[config.mk]
export PLATFORM = ihp-sg13g2
export DESIGN_NAME = bullet_collide_mp
export DESIGN_NICKNAME = d
export VERILOG_FILES = /design/src/rtl/bullet_collide_mp.sv
export SDC_FILE = /design/constraint.sdc
export NUM_CORES = 1
export LEC_CHECK = 0
export BUFFER_PORTS_ARGS = -buffer_cell sg13g2_buf_4
export CORE_ASPECT_RATIO = 0.75
export CORE_MARGIN = 20
export CORE_UTILIZATION = 35
export CTS_CLUSTER_SIZE = 8
export DETAILED_ROUTE_END_ITERATION = 10
export PLACE_DENSITY_LB_ADDON = 0.3
export SYNTH_ARGS = -nofsm -noshare
export SYNTH_HDL_FRONTEND = slang
export SYNTH_SLANG_ARGS = --single-unit
[constraint.sdc]
create_clock -name clk_i -period 3.4 [get_ports clk_i]
set_clock_uncertainty 0.05 [all_clocks]
set_input_delay 0.51 -clock clk_i [delete_from_list [all_inputs] [get_ports clk_i]]
set_output_delay 0.51 -clock clk_i [all_outputs]
set_load 0.03 [all_outputs]
[src/rtl/bullet_collide_mp.sv]
// Bullet/collision resolver for N players: per-pixel explosion and wall flags,
// plus a per-frame shooter/victim hit matrix resolved into lives, kills and game state.
module bullet_collide_mp #(
   parameter int NUM_PLAYERS   = 4,
   parameter int START_LIVES   = 3,
   parameter int LIVES_W       = 2,
   parameter int SCORE_W       = 8,
   parameter int INVULN_FRAMES = 60
) (
   input  logic                               clk_i,
   input  logic                               rst_i,
   input  logic                               frame_end_i,
   input  logic                               restart_i,
   input  logic [NUM_PLAYERS-1:0]             player_box_i,
   input  logic [NUM_PLAYERS-1:0]             player_bullet_i,
   input  logic                               all_hard_block_i,
   input  logic                               destroyable_block_i,
   output logic [NUM_PLAYERS-1:0]             bullet_explode_o,
   output logic                               bullet_collide_wall_o,
   output logic [NUM_PLAYERS-1:0]             player_hit_o,
   output logic [NUM_PLAYERS-1:0]             player_alive_o,
   output logic [NUM_PLAYERS-1:0]             player_invuln_o,
   output logic [NUM_PLAYERS*LIVES_W-1:0]     player_lives_o,
   output logic [NUM_PLAYERS*SCORE_W-1:0]     player_score_o,
   output logic                               game_over_o,
   output logic                               winner_valid_o,
   output logic [$clog2(NUM_PLAYERS)-1:0]     winner_o
);

   localparam int INVULN_W  = $clog2(INVULN_FRAMES + 1);
   localparam int PID_W     = $clog2(NUM_PLAYERS);
   localparam int SCORE_MAX = (1 << SCORE_W) - 1;

   typedef enum logic [1:0] {ST_PLAY, ST_RESOLVE, ST_OVER} state_e;

   state_e state_q, state_d;
   logic [NUM_PLAYERS-1:0][NUM_PLAYERS-1:0] hit_q, hit_d;   // [victim][shooter]
   logic [NUM_PLAYERS-1:0][NUM_PLAYERS-1:0] res_q, res_d;
   logic [NUM_PLAYERS-1:0][LIVES_W-1:0]     lives_q, lives_d;
   logic [NUM_PLAYERS-1:0][SCORE_W-1:0]     score_q, score_d;
   logic [NUM_PLAYERS-1:0][INVULN_W-1:0]    invuln_q, invuln_d;
   logic [NUM_PLAYERS-1:0]                  player_hit_q, player_hit_d;
   logic                                    game_over_q, game_over_d;
   logic                                    winner_valid_q, winner_valid_d;
   logic [PID_W-1:0]                        winner_q, winner_d;

   logic [NUM_PLAYERS-1:0]                  alive, invuln_act, tank_near;
   logic [NUM_PLAYERS-1:0][NUM_PLAYERS-1:0] new_hit;
   logic [PID_W-1:0]                        last_alive;
   int                                      kills, total, n_alive;

   always_comb begin
      for (int p = 0; p < NUM_PLAYERS; p++) begin
         alive[p]      = (lives_q[p] != '0);
         invuln_act[p] = (invuln_q[p] != '0);
      end
   end

   // A bullet never explodes on its own tank; dead tanks are transparent.
   always_comb begin
      tank_near = '0;
      new_hit   = '0;
      for (int p = 0; p < NUM_PLAYERS; p++) begin
         for (int q = 0; q < NUM_PLAYERS; q++) begin
            if (q != p) begin
               tank_near[p] = tank_near[p] | (player_box_i[q] & alive[q]);
               new_hit[p][q] = player_box_i[p] & player_bullet_i[q] & alive[p] & ~invuln_act[p];
            end
         end
      end
      bullet_explode_o = player_bullet_i & ({NUM_PLAYERS{all_hard_block_i}} | tank_near);
   end

   assign bullet_collide_wall_o = destroyable_block_i & (|player_bullet_i);

   always_comb begin
      state_d        = state_q;
      hit_d          = hit_q;
      res_d          = res_q;
      lives_d        = lives_q;
      score_d        = score_q;
      invuln_d       = invuln_q;
      player_hit_d   = '0;
      game_over_d    = game_over_q;
      winner_valid_d = winner_valid_q;
      winner_d       = winner_q;
      last_alive     = '0;
      kills          = 0;
      total          = 0;
      n_alive        = 0;
      case (state_q)
         ST_PLAY: begin
            hit_d = hit_q | new_hit;
            if (frame_end_i) begin
               res_d = hit_q | new_hit;
               hit_d = '0;
               for (int v = 0; v < NUM_PLAYERS; v++) player_hit_d[v] = |res_d[v];
               state_d = ST_RESOLVE;
            end
         end
         ST_RESOLVE: begin
            // Pixels seen here already belong to the next frame.
            hit_d = hit_q | new_hit;
            res_d = '0;
            for (int v = 0; v < NUM_PLAYERS; v++) begin
               if (|res_q[v]) begin
                  if (lives_q[v] != '0) lives_d[v] = lives_q[v] - LIVES_W'(1);
                  invuln_d[v] = INVULN_W'(INVULN_FRAMES);
               end else if (invuln_act[v]) begin
                  invuln_d[v] = invuln_q[v] - INVULN_W'(1);
               end
            end
            for (int s = 0; s < NUM_PLAYERS; s++) begin
               kills = 0;
               for (int v = 0; v < NUM_PLAYERS; v++) if (res_q[v][s]) kills++;
               total = int'(score_q[s]) + kills;
               if (total > SCORE_MAX) total = SCORE_MAX;
               score_d[s] = SCORE_W'(total);
            end
            for (int p = 0; p < NUM_PLAYERS; p++) begin
               if (lives_d[p] != '0) begin
                  n_alive++;
                  last_alive = PID_W'(p);
               end
            end
            if (n_alive <= 1) begin
               state_d        = ST_OVER;
               game_over_d    = 1'b1;
               winner_valid_d = (n_alive == 1);
               winner_d       = (n_alive == 1) ? last_alive : '0;
            end else begin
               state_d = ST_PLAY;
            end
         end
         ST_OVER: begin
            hit_d = '0;
            if (restart_i) begin
               state_d        = ST_PLAY;
               res_d          = '0;
               lives_d        = {NUM_PLAYERS{LIVES_W'(START_LIVES)}};
               score_d        = '0;
               invuln_d       = '0;
               game_over_d    = 1'b0;
               winner_valid_d = 1'b0;
               winner_d       = '0;
            end
         end
         default: state_d = ST_PLAY;
      endcase
   end

   always_ff @(posedge clk_i) begin
      if (rst_i) begin
         state_q        <= ST_PLAY;
         hit_q          <= '0;
         res_q          <= '0;
         lives_q        <= {NUM_PLAYERS{LIVES_W'(START_LIVES)}};
         score_q        <= '0;
         invuln_q       <= '0;
         player_hit_q   <= '0;
         game_over_q    <= 1'b0;
         winner_valid_q <= 1'b0;
         winner_q       <= '0;
      end else begin
         state_q        <= state_d;
         hit_q          <= hit_d;
         res_q          <= res_d;
         lives_q        <= lives_d;
         score_q        <= score_d;
         invuln_q       <= invuln_d;
         player_hit_q   <= player_hit_d;
         game_over_q    <= game_over_d;
         winner_valid_q <= winner_valid_d;
         winner_q       <= winner_d;
      end
   end

   assign player_hit_o    = player_hit_q;
   assign player_alive_o  = alive;
   assign player_invuln_o = invuln_act;
   assign player_lives_o  = lives_q;
   assign player_score_o  = score_q;
   assign game_over_o     = game_over_q;
   assign winner_valid_o  = winner_valid_q;
   assign winner_o        = winner_q;

endmodule

==> impl_metrics.env, run 1 <==
export IMPL_cts_clk_slew_worst_paths_ns=0.03
export IMPL_start_util=0.366
export IMPL_area_growth_syn_to_layout_pct=20.9
export IMPL_rsz0062_at_grt="no"
export IMPL_drive_gt1_frac=0.127
export IMPL_fin_ws_ns=1.35
export IMPL_hold_class="reg -> reg"
export IMPL_synthTopCellsByArea="dfrbpq_1, a21oi_1, o21ai_1"
export IMPL_die_area_mm2=0.0455
export IMPL_wl_metal2_um=10800
export IMPL_tapcell_inserted=0
export IMPL_wl_per_cell_um=25.9
export IMPL_routed_wl_um=22500
export IMPL_yosysTopAreaCell="dfrbpq_1"
export IMPL_num_antenna_cells=0
export IMPL_rrSetupSlack_ns=1.66
export IMPL_worstMarginPinSlew_ns=0.452
export IMPL_ys_seq_area_frac=0.458
export IMPL_clockBufferDepth=2
export IMPL_cp_arrival_ns=1.49
export IMPL_track_usage=0.0666
export IMPL_yosys_warnings=1
export IMPL_timing_rr_start="state_q[1]"
export IMPL_place_inst=838
export IMPL_power_density_mw_per_mm2=244
export IMPL_fanout_violations=1
export IMPL_std_cell_rows=38
export IMPL_dp_slack_ns=1.63
export IMPL_crit_end="player_invuln_o[1]"
export IMPL_p_total_mw=3.08
export IMPL_outcome="finished, violations left"
export IMPL_grt_pass1_vias=5324
export IMPL_die_w_um=240
export IMPL_place_port_buffers=74
export IMPL_cts_resized_gates=0
export IMPL_relSlewSlack=0.820
export IMPL_hold_viol=0
export IMPL_dpl_cell_area_mm2=0.0118
export IMPL_antenna_found_initial=0
export IMPL_ys_ff_latch=98
export IMPL_cp_cell_sequence="nor4_1, nand3b_1, buf_4"
export IMPL_post_route_period_util=0.604
export IMPL_setup_tns_ns=0
export IMPL_ir_worst_vdd_mv=6.91
export IMPL_cp_slowest_stage_delay_ns=0.47
export IMPL_failed_checks="fanout limit"
export IMPL_crit_family="simple AND/OR/NAND/NOR gates"
export IMPL_critPathCaptureType="primary output"
export IMPL_viasPerCell=6.02
export IMPL_cp_required_ns=2.84
export IMPL_hold_ws_ns=0.254
export IMPL_antenna_left=0
export IMPL_worst_path_stages=3
export IMPL_worstSetupStartpoint="invuln_q[6]"
export IMPL_start_kind="register"
export IMPL_layout_common_cells="dfrbpq_1, tiehi, buf_4"
export IMPL_grt_max_degree=17
export IMPL_routed_top_layer="Metal5"
export IMPL_cts_sinks=98
export IMPL_finalInstanceArea_mm2=0.0127
export IMPL_utilization=0.443
export IMPL_core_region_area_mm2=0.0286
export IMPL_syn_inst=687
export IMPL_fin_cells=869
export IMPL_cp_max_fo=6
export IMPL_netlist_area_mm2=0.0105
export IMPL_synth_top_cell_area_share=0.458
export IMPL_grt_overflow=0
export IMPL_drt_initial_drc_count=263
export IMPL_max_cap_violations=0
export IMPL_dr_wl_metal3_um=11000
export IMPL_layout_nets=871
export IMPL_crit_buf_inv=1
export IMPL_ctsHoldBuffers=0
export IMPL_period_minus_slack_ns=2.05
export IMPL_clock_latency_ns=0.30
export IMPL_grt_pass1_wl_um=35400
export IMPL_numCtsBuffers=17
export IMPL_setup_viol=0
export IMPL_slew_violations=0
export IMPL_place_hpwl_um=17500
export IMPL_route_metal4_wl_um=641
export IMPL_syn_avg_cell_area_um2=15.2
export IMPL_fmax_mhz=487
export IMPL_vias=5228
export IMPL_cts_tree="built"
export IMPL_post_cts_setup_buffers=0
export IMPL_cts_root_buf="buf_8"
export IMPL_io_pins=75
export IMPL_r2r_end="player_score_o[20]"
export IMPL_ys_flop_type="dfrbpq_1"
export IMPL_gp_congestion=0.486
export IMPL_htree_levels=4
export IMPL_dr_pass1_iters=4
export IMPL_die_h_um=190
export IMPL_ys_types=39
export IMPL_reg2reg_depth=7
export IMPL_p_leak_nw=1060
export IMPL_slowest_stage="nand3b_1"
export IMPL_crit_type="reg -> out"
export IMPL_drcViolationCount=0
sequential cells by signal, indices dropped and copies added (netlist names):
register        flops
player_hit_o        4
winner_valid_o      1
res_q              12
player_score_o     32
winner_o            2
invuln_q           24
state_q             2
hit_q              12
player_lives_o      8
game_over_o         1
logic make-up (layout without fill, tap and decap cells):
kind of cell,after synthesis,in the layout,share of synthesized area
flip-flops,98,98,0.458
other,1,98,0.000693
XOR/XNOR,16,16,0.0222
AND/OR/NAND/NOR,296,296,0.254
multiplexers,3,3,0.00520
AO/OA/AOI/OAI,195,195,0.184
buffers and inverters,78,163,0.0757
power breakdown:
group | switching (mW) | internal [mW] | total, mW
sequential | 0.0363 | 1.61 | 1.65
clock | 0.368 | 0.716 | 1.08
combinational | 0.222 | 0.127 | 0.349
worst min path at each step:
stage | depth (start not counted) | end | slack [ns] | startpoint
floorplan | 2 | invuln_q[11] | 0.23 | invuln_q[11]
global placement | 2 | invuln_q[11] | 0.25 | invuln_q[11]
detailed placement | 2 | game_over_o | 0.25 | game_over_o
CTS | 2 | game_over_o | 0.26 | game_over_o
global route | 2 | hit_q[9] | 0.27 | hit_q[9]
finish | 2 | game_over_o | 0.25 | game_over_o
synth_stat cells (9+ instances only):
library cell  instances
nor4_1               12
inv_1                23
xnor2_1               9
o21ai_1              69
buf_8                11
nand2b_1              9
buf_1                18
a22oi_1              32
a21oi_1              71
nand3_1              31
buf_2                17
a21o_1               12
nor2_1               67
nand2_1              57
and2_1               18
nor3_1               41
dfrbpq_1             98
nand4_1              12
tightest hold or removal path: cells and delay by family, from the launching register on:
kind,cells,cell delay [ns]
AO/OA/AOI/OAI,1,0.05
buffers and inverters,1,0.03
flip-flops,1,0.18
final cells by class:
cell class	instances	area, um^2
clock inverters	14	76.2
clock buffers	17	749
flip-flops and latches	98	4800
inverters	24	132
fillers	1767	15900
repair buffers	108	1320
multi-input cells	510	4880
tie cells	98	711
routing by layer:
layer | global-route usage | vias to the layer above
Metal5 | 0 | -
Metal4 | 0 | 2
Metal3 | 0.119 | 100
Metal2 | 0.150 | 2375
Metal1 | - | 2751
No activity file was read; power rests on OpenSTA's default activity.
==> run 2: changes to the inputs <==
clock period = 1.65 ns   (was 3.4 ns; I/O delays follow)
==> run 2 against run 1 <==
Net effect: power up 110%; sequential share of layout area down 0.64 points; register-to-register slack worse by 1.5 ns; combinational power up 120%; critical path depth up 1; critical path type unchanged; cell count up 2.9%; final area up 1.7%; worst hold slack worse by 0.11 ns; count of clock-buffer cells in the layout unchanged; the flow still finishes with violations (fanout limit).
==> impl_metrics.env, run 2 (synthesis results as in run 1) <==
export IMPL_drcViolationCount=0
export IMPL_setup_tns_ns=0
export IMPL_internal_power_mw=5.09
export IMPL_cp_cell_sequence="nor4_1, nand3b_1, buf_1, buf_4"
export IMPL_clockBufferDepth=2
export IMPL_place_hpwl_um=18100
export IMPL_antenna_left=0
export IMPL_max_cap_violations=0
export IMPL_start_util=0.366
export IMPL_dr_wl_metal3_um=11000
export IMPL_num_antenna_cells=0
export IMPL_numCtsBuffers=17
export IMPL_fin_ws_ns=0.109
export IMPL_hold_ws_ns=0.147
export IMPL_area_growth_syn_to_layout_pct=23.0
export IMPL_cts_root_buf="buf_8"
export IMPL_grt_pass1_vias=5399
export IMPL_nFillCells=1817
export IMPL_outcome="finished, violations left"
export IMPL_slowest_stage="nor4_1"
export IMPL_cts_clk_slew_worst_paths_ns=0.03
export IMPL_die_area_mm2=0.0455
export IMPL_largest_reg_flops=32
export IMPL_drive_gt1_frac=0.132
export IMPL_routed_wl_um=23200
export IMPL_die_w_um=240
export IMPL_worstMarginPinSlew_ns=0.320
export IMPL_ir_worst_vdd_mv=9.11
export IMPL_cp_max_fo=6
export IMPL_layout_common_cells="dfrbpq_1, tiehi, buf_4"
export IMPL_cp_slowest_stage_delay_ns=0.28
export IMPL_relSlewSlack=0.872
export IMPL_crit_type="reg -> out"
export IMPL_register_area_mm2=0.00480
export IMPL_failed_checks="fanout limit"
export IMPL_switching_share=0.206
export IMPL_slew_violations=0
export IMPL_route_metal4_wl_um=517
export IMPL_wl_metal2_um=11600
export IMPL_critPathCaptureType="primary output"
export IMPL_place_inst=863
export IMPL_fanout_violations=1
export IMPL_drt_initial_drc_count=233
export IMPL_comb_power_share=0.120
export IMPL_io_pins=75
export IMPL_fmax_mhz=649
export IMPL_dp_slack_ns=0.172
export IMPL_gp_congestion=0.491
export IMPL_grt_max_degree=17
export IMPL_post_cts_setup_buffers=0
export IMPL_clock_latency_ns=0.30
export IMPL_hold_viol=0
export IMPL_start_kind="register"
export IMPL_period_minus_slack_ns=1.54
export IMPL_grt_overflow=0
export IMPL_multi_input_comb_area_mm2=0.00490
export IMPL_fin_cells=894
export IMPL_hold_class="in -> reg"
export IMPL_place_port_buffers=74
export IMPL_antenna_found_initial=0
export IMPL_rsz0062_at_grt="no"
export IMPL_die_h_um=190
export IMPL_vias=5293
export IMPL_tapcell_inserted=0
export IMPL_wl_per_cell_um=26.0
export IMPL_cts_sinks=98
export IMPL_core_region_area_mm2=0.0286
export IMPL_track_usage=0.0694
export IMPL_setup_viol=0
export IMPL_switchingPower_mw=1.32
export IMPL_clockPowerShare=0.350
export IMPL_layout_nets=896
export IMPL_htree_levels=4
export IMPL_seqPwrFrac=0.530
export IMPL_power_density_mw_per_mm2=497
export IMPL_cts_tree="built"
export IMPL_viasPerCell=5.92
export IMPL_p_leak_nw=1040
export IMPL_cp_required_ns=1.35
export IMPL_dr_pass1_iters=4
export IMPL_grt_pass1_wl_um=36500
export IMPL_post_route_period_util=0.934
export IMPL_cp_arrival_ns=1.24
export IMPL_std_cell_rows=38
run 2: cell count changes in the layout (fill, tap and decap cells not counted), sizes merged:
cell,delta
buf,+25
run 2: layout make-up:
| type | instances | area share |
|---|---|---|
| tie cells | 98 | 0.0552 |
| inverters | 24 | 0.0103 |
| clock buffers | 17 | 0.0582 |
| clock inverters | 14 | 0.00592 |
| flip-flops and latches | 98 | 0.373 |
| multi-input cells | 510 | 0.380 |
| repair buffers | 133 | 0.118 |
run 2: power by group through the flow:
stage | registers [mW] | logic, mW | clock network [mW]
floorplan | 3.41 | 0.538 | 0
global route | 3.40 | 0.857 | 2.39
CTS | 3.39 | 0.767 | 2.30
finish | 3.40 | 0.768 | 2.25
global placement | 3.42 | 0.758 | 0
detailed placement | 3.42 | 0.758 | 0
run 2: per-stage QoR:
stage          cell area [um^2]  power (mW)   util
6_report                  12900        6.41  0.450
4_1_cts                   12900        6.46  0.450
2_1_floorplan             11200        3.95      -
5_1_grt                   12900        6.66  0.450
3_3_place_gp              12000        4.18  0.421
3_5_place_dp              12000        4.18  0.421
run 2: worst max-delay path, delay by kind of cell, from the launching register on:
family | cells | cell delay (ns)
AND/OR/NAND/NOR | 2 | 0.41
flip-flops | 1 | 0.22
buffers and inverters | 2 | 0.31
run 2: routing by layer:
layer	global-route usage	vias up	part of all wire
Metal2	0.159	2397	0.50
Metal3	0.122	80	0.47
Metal1	-	2812	-
Metal5	0	-	0.0022
Metal4	0	4	0.022
run 2: path summary, 6_finish.rpt:
| path | startpoint | slack, ns | cells past startpoint | endpoint |
|---|---|---|---|---|
| setup / recovery | invuln_q[6] | 0.11 | 4 | player_invuln_o[1] |
| hold / removal | restart_i | 0.15 | 3 | state_q[1] |
| setup reg to reg | state_q[1] | 0.20 | 7 | player_score_o[25] |
| hold reg to reg | invuln_q[11] | 0.26 | 2 | invuln_q[11] |
run 2: timing repair:
action                                  4_1_cts  5_1_grt
gates resized for setup                       1        2
endpoints found under the setup margin        1        2
hold buffers                                  0        0
endpoints found under the hold margin         0        0
pin swaps                                     0        0
==> run 3: changes to the inputs <==
ABC_AREA = 1   (was not set)
GPL_ROUTABILITY_DRIVEN = 0   (was not set)
SLEW_MARGIN = 5   (was not set)
==> run 3 against run 2 <==
Net effect: the flow still finishes with violations (fanout limit); via count decreased by 0.59%; count of clock-buffer cells in the layout stayed put; area after synthesis decreased by 2.1%; die area fell by 1.7%; register-to-register slack got worse by 0.10 ns; worst hold slack worse by 0.092 ns; sequential power up 3%; cell count grew 12%; critical endpoint unchanged; largest cell class is now sequential cells.
==> impl_metrics.env, run 3 <==
export IMPL_outcome="finished, violations left"
export IMPL_failed_checks="fanout limit"
export IMPL_p_leak_nw=1000
export IMPL_utilization=0.468
export IMPL_area_growth_syn_to_layout_pct=29.5
export IMPL_synthTopCellsByArea="dfrbpq_1, nand2_1, o21ai_1"
export IMPL_ys_types=26
export IMPL_timing_rr_start="res_q[7]"
export IMPL_ys_flop_type="dfrbpq_1"
export IMPL_antenna_found_initial=0
export IMPL_layout_commonest_cell="nand2_1"
export IMPL_relSlewSlack=0.892
export IMPL_place_hpwl_um=17700
export IMPL_tapcell_inserted=0
export IMPL_yosysMostFrequentCell="nand2_1"
export IMPL_ctsHoldBuffers=0
export IMPL_grt_pass1_vias=5364
export IMPL_track_usage=0.0659
export IMPL_ir_worst_vdd_mv=6.69
export IMPL_largest_reg_flops=32
export IMPL_viasPerCell=5.27
export IMPL_synthTopCellsByCount="nand2_1, inv_1, dfrbpq_1, o21ai_1, a21oi_1"
export IMPL_worstMarginPinSlew_ns=0.271
export IMPL_wl_per_cell_um=22.3
export IMPL_cp_arrival_ns=1.27
export IMPL_syn_inst=748
export IMPL_fmax_mhz=636
export IMPL_setup_tns_ns=0
export IMPL_clockBufferDepth=2
export IMPL_setup_viol=0
export IMPL_cts_sinks=98
export IMPL_slew_violations=0
export IMPL_crit_end="player_invuln_o[1]"
export IMPL_cp_cell_sequence="nor2_1, nand2_2, nor2_2, nand2_2, nor2_2, inv_1, buf_1, buf_4"
export IMPL_worst_path_stages=8
export IMPL_routed_wl_um=22300
export IMPL_antenna_left=0
export IMPL_power_density_mw_per_mm2=516
export IMPL_r2r_end="player_score_o[29]"
export IMPL_worstSetupStartpoint="invuln_q[6]"
export IMPL_grt_max_degree=17
export IMPL_syn_avg_cell_area_um2=13.7
export IMPL_fin_cells=998
export IMPL_num_antenna_cells=0
export IMPL_cts_clk_slew_worst_paths_ns=0.03
export IMPL_multi_input_comb_area_mm2=0.00464
export IMPL_synth_top_cell_area_share=0.468
export IMPL_finalInstanceArea_mm2=0.0133
export IMPL_start_util=0.362
export IMPL_start_kind="register"
export IMPL_register_area_mm2=0.00481
export IMPL_cp_max_fo=4
export IMPL_io_pins=75
export IMPL_numCtsBuffers=17
export IMPL_crit_buf_inv=3
export IMPL_grt_pass1_wl_um=34400
export IMPL_std_cell_rows=38
export IMPL_slowest_stage="dfrbpq_1"
export IMPL_cts_tree="built"
export IMPL_reg2reg_depth=14
export IMPL_die_h_um=188
export IMPL_ys_seq_area_frac=0.468
export IMPL_cp_required_ns=1.35
export IMPL_layout_common_cells="nand2_1, inv_1, tiehi"
export IMPL_critPathCaptureType="primary output"
export IMPL_cp_slowest_stage_delay_ns=0.20
export IMPL_place_inst=955
export IMPL_cts_root_buf="buf_8"
export IMPL_crit_family="simple AND/OR/NAND/NOR gates"
export IMPL_period_minus_slack_ns=1.57
export IMPL_die_w_um=238
export IMPL_grt_overflow=0
export IMPL_nFillCells=1767
export IMPL_hold_viol=0
export IMPL_vias=5262
export IMPL_dr_pass1_iters=4
export IMPL_fanout_violations=1
export IMPL_max_cap_violations=0
export IMPL_yosysTopAreaCell="dfrbpq_1"
export IMPL_hold_class="in -> reg"
export IMPL_yosys_warnings=1
export IMPL_crit_type="reg -> out"
export IMPL_place_port_buffers=74
export IMPL_htree_levels=4
export IMPL_core_region_area_mm2=0.0283
export IMPL_rrSetupSlack_ns=0.10
export IMPL_post_route_period_util=0.952
export IMPL_drive_gt1_frac=0.180
export IMPL_netlist_area_mm2=0.0103
export IMPL_die_area_mm2=0.0447
export IMPL_drcViolationCount=0
export IMPL_drt_initial_drc_count=182
export IMPL_ys_ff_latch=98
export IMPL_layout_nets=1000
export IMPL_dpl_cell_area_mm2=0.0123
export IMPL_clock_latency_ns=0.30
[run 3: worst min-delay path by stage]
stage,end,slack (ns),depth (start not counted),start
after global placement,invuln_q[17],0.24,2,invuln_q[17]
after floorplan,invuln_q[23],0.22,2,invuln_q[23]
after detailed placement,invuln_q[17],0.24,2,invuln_q[17]
after global routing,winner_o[0],0.05,2,rst_i
final,winner_o[0],0.06,2,rst_i
after CTS,winner_o[0],0.04,2,rst_i
[run 3: per-layer routing]
layer	global-route usage	wire, um
Metal2	0.144	10700
Metal3	0.121	11200
Metal4	0	349
Metal5	0	0
[run 3: cells by family after synthesis]
logic type                count (synthesis)  synth area share
AOI/OAI and AO/OA                       176             0.160
buffers and inverters                   136            0.0840
xor gates and xnor gates                 16            0.0226
and+or+nand+nor                         321             0.265
DFF                                      98             0.468
other                                     1          0.000708
[run 3: power breakdown]
group,internal (mW),switching (mW)
registers,3.41,0.0733
logic,0.395,0.728
clock network,1.48,0.765
total,5.29,1.57
[run 3: area by class of cell]
type / count / area share
Clock inverter: 14 / 0.00574
Tie cell: 98 / 0.0536
Multi-Input combinational cell: 513 / 0.349
Inverter: 108 / 0.0474
Sequential cell: 98 / 0.362
Timing Repair Buffer: 150 / 0.125
Clock buffer: 17 / 0.0564
[run 3: stage by stage]
stage / hold slack, ns / setup slack [ns] / power [mW]
after detailed placement: 0.240 / 0.0164 / 4.56
after CTS: 0.0371 / 0.00355 / 6.84
final: 0.0556 / 0.0789 / 6.85
after global routing: 0.0523 / -0.0782 / 7.11
after floorplan: 0.223 / 0.179 / 4.16
after global placement: 0.238 / 0.0624 / 4.55
[run 3: repair_timing]
action,in CTS,in global routing
setup buffers,1,11
endpoints found under the setup margin,2,36
resized for setup,2,27
pin swaps,1,12
